[config.mk]
export PLATFORM = asap7
export DESIGN_NAME = alu_ctrl_stage
export DESIGN_NICKNAME = d
export VERILOG_FILES = /design/src/rtl/alu_ctrl_stage.sv
export SDC_FILE = /design/constraint.sdc
export NUM_CORES = 1
export LEC_CHECK = 0
export BUFFER_PORTS_ARGS = -buffer_cell BUFx2_ASAP7_75t_R
export CAP_MARGIN = 20
export CELL_PAD_IN_SITES_DETAIL_PLACEMENT = 2
export CELL_PAD_IN_SITES_GLOBAL_PLACEMENT = 2
export CORE_MARGIN = 0.5
export CORE_UTILIZATION = 30
export CORNER = WC
export CTS_BUF_LIST = BUFx16f_ASAP7_75t_R
export DETAILED_ROUTE_END_ITERATION = 16
export PLACE_DENSITY = 0.77
export SLEW_MARGIN = 0
export SYNTH_ARGS = -nofsm -noshare
export SYNTH_HDL_FRONTEND = slang
export SYNTH_SLANG_ARGS = --single-unit
[constraint.sdc]
# times in ps, capacitances in fF
create_clock -name i_clk -period 390 [get_ports i_clk]
set_input_delay 78 -clock i_clk [delete_from_list [all_inputs] [get_ports i_clk]]
set_output_delay 78 -clock i_clk [all_outputs]
set_load 1 [all_outputs]
[src/rtl/alu_ctrl_stage.sv]
// ID/EX ALU control stage: decodes opcode/funct into registered ALU controls under a
// valid/stall/flush protocol and tracks mul/div occupancy to hold HI/LO-dependent ops.
module alu_ctrl_stage #(
    parameter int CTRL_W     = 6,
    parameter int MUL_CYCLES = 4,
    parameter int DIV_CYCLES = 32,
    parameter bit ROTR_EN    = 1'b1
) (
    input  logic              i_clk,
    input  logic              i_rst_n,
    input  logic              i_valid,
    input  logic [5:0]        i_aluOp,
    input  logic [5:0]        i_func,
    input  logic              i_r_field,
    input  logic              i_stall,
    input  logic              i_flush,
    output logic              o_ready,
    output logic              o_valid,
    output logic [CTRL_W-1:0] o_aluControl,
    output logic              o_ALUSrc_op1,
    output logic              o_jr,
    output logic              o_nop,
    output logic              o_md_start,
    output logic [1:0]        o_md_op,
    output logic [1:0]        o_hilo_rd,
    output logic              o_md_busy,
    output logic              o_illegal
);
    localparam int CNT_W = $clog2(DIV_CYCLES + 1);

    localparam logic [5:0] OP_RTYPE = 6'h00;
    localparam logic [5:0] OP_BEQ   = 6'h04;
    localparam logic [5:0] OP_BNE   = 6'h05;
    localparam logic [5:0] OP_ADDI  = 6'h08;
    localparam logic [5:0] OP_ADDIU = 6'h09;
    localparam logic [5:0] OP_ANDI  = 6'h0C;
    localparam logic [5:0] OP_ORI   = 6'h0D;
    localparam logic [5:0] OP_XORI  = 6'h0E;
    localparam logic [5:0] OP_LUI   = 6'h0F;
    localparam logic [5:0] OP_LW    = 6'h23;
    localparam logic [5:0] OP_SW    = 6'h2B;

    localparam logic [5:0] ALU_ADD   = 6'b100000;
    localparam logic [5:0] ALU_SUB   = 6'b100010;
    localparam logic [5:0] ALU_AND   = 6'b100100;
    localparam logic [5:0] ALU_OR    = 6'b100101;
    localparam logic [5:0] ALU_XOR   = 6'b100110;
    localparam logic [5:0] ALU_LUI   = 6'b111100;
    localparam logic [5:0] ALU_ROTR  = 6'b111110;
    localparam logic [5:0] ALU_ROTRV = 6'b111111;

    typedef struct packed {
        logic [CTRL_W-1:0] ctrl;
        logic              src_op1;
        logic              jr;
        logic              nop;
        logic              md_start;
        logic [1:0]        md_op;
        logic [1:0]        hilo_rd;
        logic              illegal;
    } ctrl_t;

    ctrl_t            dec;
    ctrl_t            ctrl_p0;
    logic             vld_p0;
    logic [CNT_W-1:0] cnt_p0;
    logic [5:0]       code;
    logic             rot;
    logic             hz;
    logic             accept;

    assign rot = ROTR_EN & i_r_field;

    always_comb begin
        dec  = '0;
        code = 6'd0;
        case (i_aluOp)
            OP_RTYPE: begin
                case (i_func)
                    6'h00: begin
                        dec.nop     = 1'b1;
                        dec.src_op1 = 1'b1;
                    end
                    6'h02: begin
                        code        = rot ? ALU_ROTR : i_func;
                        dec.src_op1 = 1'b1;
                    end
                    6'h03: begin
                        code        = i_func;
                        dec.src_op1 = 1'b1;
                    end
                    6'h06:   code = rot ? ALU_ROTRV : i_func;
                    6'h08: begin
                        code   = i_func;
                        dec.jr = 1'b1;
                    end
                    6'h04, 6'h07, 6'h20, 6'h21, 6'h22, 6'h23,
                    6'h24, 6'h25, 6'h26, 6'h27, 6'h2A, 6'h2B: code = i_func;
                    6'h18, 6'h19, 6'h1A, 6'h1B: begin
                        dec.md_start = 1'b1;
                        dec.md_op    = i_func[1:0];
                    end
                    6'h10:   dec.hilo_rd = 2'b10;
                    6'h12:   dec.hilo_rd = 2'b01;
                    default: dec.illegal = 1'b1;
                endcase
            end
            OP_ADDI, OP_ADDIU, OP_LW, OP_SW: code = ALU_ADD;
            OP_BEQ, OP_BNE:                  code = ALU_SUB;
            OP_LUI:                          code = ALU_LUI;
            OP_ORI:                          code = ALU_OR;
            OP_XORI:                         code = ALU_XOR;
            OP_ANDI:                         code = ALU_AND;
            default:                         dec.illegal = 1'b1;
        endcase
        dec.ctrl[5:0] = code;
    end

    // Only ops touching HI/LO wait on the mul/div unit; everything else flows past it.
    assign hz      = (cnt_p0 != '0) & (dec.md_start | (|dec.hilo_rd));
    assign o_ready = i_rst_n & ~i_stall & ~hz;
    assign accept  = i_valid & o_ready;

    // ---- stage p0: ID/EX register ----
    always_ff @(posedge i_clk) begin
        if (!i_rst_n || i_flush) begin
            vld_p0  <= 1'b0;
            ctrl_p0 <= '0;
        end else if (i_stall) begin
            ctrl_p0.md_start <= 1'b0;
        end else if (accept) begin
            vld_p0  <= 1'b1;
            ctrl_p0 <= dec;
        end else begin
            vld_p0  <= 1'b0;
            ctrl_p0 <= '0;
        end
    end

    always_ff @(posedge i_clk) begin
        if (!i_rst_n) begin
            cnt_p0 <= '0;
        end else if (accept && dec.md_start && !i_flush) begin
            cnt_p0 <= dec.md_op[1] ? CNT_W'(DIV_CYCLES) : CNT_W'(MUL_CYCLES);
        end else if (cnt_p0 != '0) begin
            cnt_p0 <= cnt_p0 - CNT_W'(1);
        end
    end

    assign o_valid      = vld_p0;
    assign o_aluControl = ctrl_p0.ctrl;
    assign o_ALUSrc_op1 = ctrl_p0.src_op1;
    assign o_jr         = ctrl_p0.jr;
    assign o_nop        = ctrl_p0.nop;
    assign o_md_start   = ctrl_p0.md_start;
    assign o_md_op      = ctrl_p0.md_op;
    assign o_hilo_rd    = ctrl_p0.hilo_rd;
    assign o_illegal    = ctrl_p0.illegal;
    assign o_md_busy    = (cnt_p0 != '0);

endmodule

==> results of run 1 <==
==> sequential cells by signal, summed over array words and instances, names as in the netlist <==
name,cells
cnt_p0,6
o_ALUSrc_op1,1
o_aluControl,6
o_hilo_rd,2
o_illegal,1
o_jr,1
o_md_op,2
o_md_start,1
o_nop,1
o_valid,1
==> cell families (layout without fill, tap and decap cells) <==
family | Yosys count | count (layout) | synth area share
fa+ha+maj | 1 | 1 | 0.00623
simple gates | 62 | 62 | 0.286
buf+inv | 45 | 110 | 0.116
compound gates | 49 | 49 | 0.288
flops | 22 | 22 | 0.304
==> timing repair <==
action,in CTS,in global routing
setup buffers,3,2
resized for setup,3,0
setup endpoints to repair,1,7
endpoints found under the hold margin,0,0
pin swaps,3,4
==> layout make-up <==
type | instances | area, um2
fill | 453 | 39.0
multi-input combinational | 112 | 12.3
sequential | 22 | 6.42
timing repair buffer | 73 | 5.47
tap | 60 | 1.75
inverter | 34 | 1.53
clock buffer | 3 | 0.962
==> path summary, 6_finish.rpt <==
kind	from	endpoint	slack, ps	depth (start not counted)
worst max-delay path	cnt_p0[2]	o_ready	-26	5
worst min-delay path	o_nop	o_nop	77	1
worst max register to register	cnt_p0[2]	o_aluControl[5]	-7	7
worst min register to register	o_nop	o_nop	77	1
==> power groups by stage <==
| stage | clock network (mW) | logic (mW) | registers, mW |
|---|---|---|---|
| 6_report | 0.0617 | 0.0741 | 0.0644 |
| 5_1_grt | 0.0640 | 0.0776 | 0.0647 |
| 4_1_cts | 0.0617 | 0.0708 | 0.0643 |
| 3_5_place_dp | 0 | 0.0683 | 0.0657 |
| 3_3_place_gp | 0 | 0.0677 | 0.0657 |
| 2_1_floorplan | 0 | 0.0451 | 0.0684 |
==> metrics by stage <==
stage / instance area (um2) / hold slack [ps] / setup WS (ps) / TNS [ps] / utilization
finish: 28.4 / 77.2 / -26.4 / -42.4 / 0.422
global route: 28.4 / 81.9 / -32.3 / -130 / 0.422
CTS: 28.3 / 77.8 / -29.6 / -46.4 / 0.419
detailed placement: 27.0 / 77.5 / -32.3 / -502 / 0.400
global placement: 27.0 / 76.8 / -27.9 / -445 / 0.400
floorplan: 21.2 / 74.1 / -15.5 / -72.8 / -
==> cell usage in the layout (no fill, tap or decap), types with 4 or more instances in the layout <==
cell type / netlist / final
AND2x2: 10 / 9
AND3x1: 9 / 9
AND4x1: 4 / 4
AO21x1: 11 / 11
AO32x1: 9 / 9
BUFx2: 8 / 69
DFFHQNx1: 22 / 22
INVx1: 33 / 33
NAND2x1: 4 / 4
NOR2x1: 8 / 8
OA211x2: 6 / 6
OA21x2: 7 / 7
OR3x1: 8 / 8
OR4x1: 5 / 5
==> routing by layer <==
layer  vias to the layer above  track usage  share of wire
M2                        1007        0.182           0.45
M1                         764            -              -
M4                          21       0.0141          0.048
M3                          74        0.148           0.47
M7                           -            0              0
M5                           0       0.0206          0.027
M6                           0            0              0
==> summary.txt, run 1 <==
status - finished, violations left
failing checks - setup timing
number of cells produced by synthesis - 179
final worst-path cycle share - 1.07
Num CTS Buffers - 3
pwr dens - 7050 nW/um2
GR Overflow Total - 0
NetSw - 0.0576 mW
Core ar. - 67.4 um2
Most used DFF post-synth - DFFHQNx1
CTS tree - done
Antenna Cells - 0
Synth Warn # - 1
Root Buffer - BUFx16f
Clock Sinks - 22
DR DRC count - 0
P_leak - 366 nW
die extent in x - 9.38 um
site row count - 30
worst-path fanout max - 3
WL final - 525 um
Tmin final - 416 ps
hold-fix buffers at CTS - 0
worst rel slew slack - 0.725
Hold Path Class - reg -> reg
detailed-routed wire length on M3 - 249 um
most frequent cell after synthesis - INVx1
Seq/Total Area, Yosys - 0.304
CP endpoint kind - primary output
RSZ-0062 raised after global routing - true
clock share of power - 0.308
Synth area leaders - DFFHQNx1, INVx1, AO32x1
final hold vios - 0
input/output buffers - 35
layout cell share with drive strength beyond 1 - 0.471
Post-Syn Area per Cell - 0.118 um2
CP bufs+invs - 1
final net count - 264
Final Max Slew Viols - 0
chip height - 9.38 um
die area - 88.0 um2
slowest cell on the critical path - DFFHQNx1
final non-filler cell total - 304
Power Total - 0.200 mW
Final ANT Viol Nets - 0
vias in the first global route - 1884
Worst-Skew Late Latency - 51 ps
crit-path leading delay family - simple AND/OR/NAND/NOR gates
wire length on M2 - 235 um
final setup fails - 5
combinational share of power - 0.370
clk slew on worst S/H paths - 15 ps
Req. time, crit path - 312 ps
Starting Density - 0.313
first-pass GRT wire length - 843 um
crit-path cells - AND4x2 > AND3x4 > OR4x1 > AND2x4 > BUFx6f
CTS max path bufs - 2
Sw Share - 0.288
Yosys reg bits - 22
unique cell type count in the Yosys netlist - 33
cell area after synthesis - 21.1 um2
Syn Nets - 197
Final HPWL DP - 421 um
wire length per cell - 1.73 um
drt pass-1 iters - 2
fraction of registers with async set/reset - 0
CTS H-tree depth - 1
f_max - 2400 MHz
M4 WL - 25 um
Synth top area share - 0.304
All-Layer GR Usage - 0.0754
GPL Wtd Cong - 0.520
dpl cells - 296
area leader, netlist - DFFHQNx1
I/O Pins - 36
internal power - 0.142 mW
max incr delay on CP - 82 ps
Worst Setup Slack, final - -26.4 ps
Setup Skew - 1.46 ps
kind of critical path - reg -> out
Max VDD drop - 2.28 mV
top post-synthesis cells by count - INVx1, DFFHQNx1, AO21x1
MaxCap Viol Count - 0
pin count of the biggest net entering global routing - 12
Vias/cell - 6.14
Startpoint Class - flip-flop
Iter 0 DRT Violations - 36
routed vias - 1866
Worst Tran Pin Value - 88.0 ps
Layout area overhead - 34.8%
register share of total power - 0.322
WP data arrival - 338 ps
(Power assumes the default switching activity.)
==> run 2: changes to the inputs <==
--- a/config.mk
+++ b/config.mk
@@ -15,6 +15,8 @@
 export CTS_BUF_LIST = BUFx16f_ASAP7_75t_R
 export DETAILED_ROUTE_END_ITERATION = 16
 export PLACE_DENSITY = 0.77
+export RECOVER_POWER = 100
+export SETUP_SLACK_MARGIN = 40.0
 export SLEW_MARGIN = 0
 export SYNTH_ARGS = -nofsm -noshare
 export SYNTH_HDL_FRONTEND = slang
==> run 2 against run 1 <==
Total power up 0.32%. Wire length up 5.1%. Sequential power is essentially flat. Sequential cell count unchanged. Clock skew increased by 0.78 ps. Combinational power is 0.5% higher. The run still ends with setup timing unresolved. Critical path type is now in -> out. Sequential share of layout area shrank 0.13 points. Register-to-register slack lost 12 ps. Non-clock buffer count down 1.
==> summary.txt, run 2 (synthesis gave the netlist of run 1 again) <==
final worst-path cycle share - 1.06
die area - 88.0 um2
worst rel slew slack - 0.722
f_max - 2410 MHz
input/output buffers - 35
Core ar. - 67.4 um2
global route hottest layer - M2
Worst-Skew Late Latency - 51 ps
cell area after layout - 28.6 um2
Vias/cell - 6.33
final net count - 263
hold-fix buffers at CTS - 0
HP Start - i_stall
Starting Density - 0.313
die extent in x - 9.38 um
detailed-routed wire length on M3 - 267 um
CTS tree - done
MaxCap Viol Count - 0
WL final - 552 um
Reg2Reg Setup Slack - -19 ps
Fillers - 470
pin count of the biggest net entering global routing - 15
WHS Endpoint - o_md_op[1]
GR Layer Usage M2 - 0.182
Worst Setup Slack, final - -24.3 ps
Max VDD drop - 1.81 mV
Num CTS Buffers - 3
reg2reg path depth - 8
Setup Skew - 2.24 ps
CP endpoint kind - primary output
drt pass-1 iters - 2
first-pass GRT wire length - 867 um
kind of critical path - in -> out
M4 Usage GRT - 0.0132
final core utilization - 0.424
Clock Sinks - 22
I/O Pins - 36
worst hold slack - 77.2 ps
worst-path fanout max - 2
Total Neg Setup Slack - -154 ps
P_leak - 374 nW
DR DRC count - 0
CTS H-tree depth - 1
GR Overflow Total - 0
Hold Path Class - in -> reg
Root Buffer - BUFx16f
wire length on M2 - 235 um
routed vias - 1923
worst reg2reg path endpoint - o_aluControl[5]
wire length per cell - 1.82 um
Req. time, crit path - 312 ps
clk slew on worst S/H paths - 15 ps
WP data arrival - 336 ps
pre-CTS setup slack - -31.2 ps
hold path depth - 2
grt M3 use - 0.156
Layout area overhead - 35.6%
Final Max Slew Viols - 0
failing checks - setup timing
worst r2r src - cnt_p0[0]
GPL Wtd Cong - 0.529
pwr dens - 7030 nW/um2
most frequent cells in the layout - BUFx2, INVx1, DFFHQNx1
Final ANT Viol Nets - 0
M4 WL - 35 um
chip height - 9.38 um
RSZ-0062 raised after global routing - true
Iter 0 DRT Violations - 29
layout cell share with drive strength beyond 1 - 0.463
final setup fails - 14
site row count - 30
Antenna Cells - 0
commonest non-fill, non-tap cell in the layout - BUFx2
Final HPWL DP - 420 um
final hold vios - 0
Startpoint Class - primary input
Placed Area - 26.8 um2
All-Layer GR Usage - 0.0774
Worst Tran Pin Value - 88.9 ps
vias in the first global route - 1923
CTS max path bufs - 2
Tmin final - 414 ps
status - finished, violations left
run 2: critical path, cell delays in order:
cell	delay [ps]
BUFx2	26
OR4x1	66
OR2x2	39
OR4x1	66
AND2x4	35
BUFx6f	24
run 2: repair_timing:
item                                   in CTS  in global routing
pin swaps                                   5                 10
gates cloned                                0                  1
setup buffers                               4                  3
endpoints found under the hold margin       0                  0
resized for setup                           3                  6
setup endpoints to repair                  18                 24
run 2: layout make-up:
type / count / area [um2] / share of cell area
inverters: 34 / 1.49 / 0.0521
flip-flops and latches: 22 / 6.42 / 0.225
repair buffers: 72 / 5.67 / 0.199
clock buffers: 3 / 0.962 / 0.0337
well taps: 60 / 1.75 / 0.0613
multi-input cells: 112 / 12.2 / 0.428
clock inverters: 1 / 0.0583 / 0.00204
run 2: worst max-delay path by stage:
stage                from         endpoint  slack [ps]
2_1_floorplan   cnt_p0[0]     o_hilo_rd[0]         -15
3_3_place_gp   i_aluOp[1]     o_hilo_rd[0]         -32
3_5_place_dp   i_aluOp[1]  o_aluControl[5]         -31
4_1_cts         cnt_p0[3]          o_ready         -25
5_1_grt        i_aluOp[2]          o_ready         -29
6_report       i_aluOp[2]          o_ready         -24
run 2: per-layer routing:
layer	share of wire	vias to the layer above
M4	0.063	21
M7	0	-
M2	0.43	1049
M3	0.48	90
M6	0	0
M5	0.024	0
M1	-	763
run 2: where the power goes:
part	internal [mW]	switching (mW)
Combinational	0.0386	0.0356
Sequential	0.0619	0.00224
Clock	0.0422	0.0200
Total	0.143	0.0578
run 2: per-stage QoR:
step	power (mW)	instances
2_1_floorplan	0.114	179
3_3_place_gp	0.133	292
3_5_place_dp	0.134	292
4_1_cts	0.203	300
5_1_grt	0.206	304
6_report	0.201	304
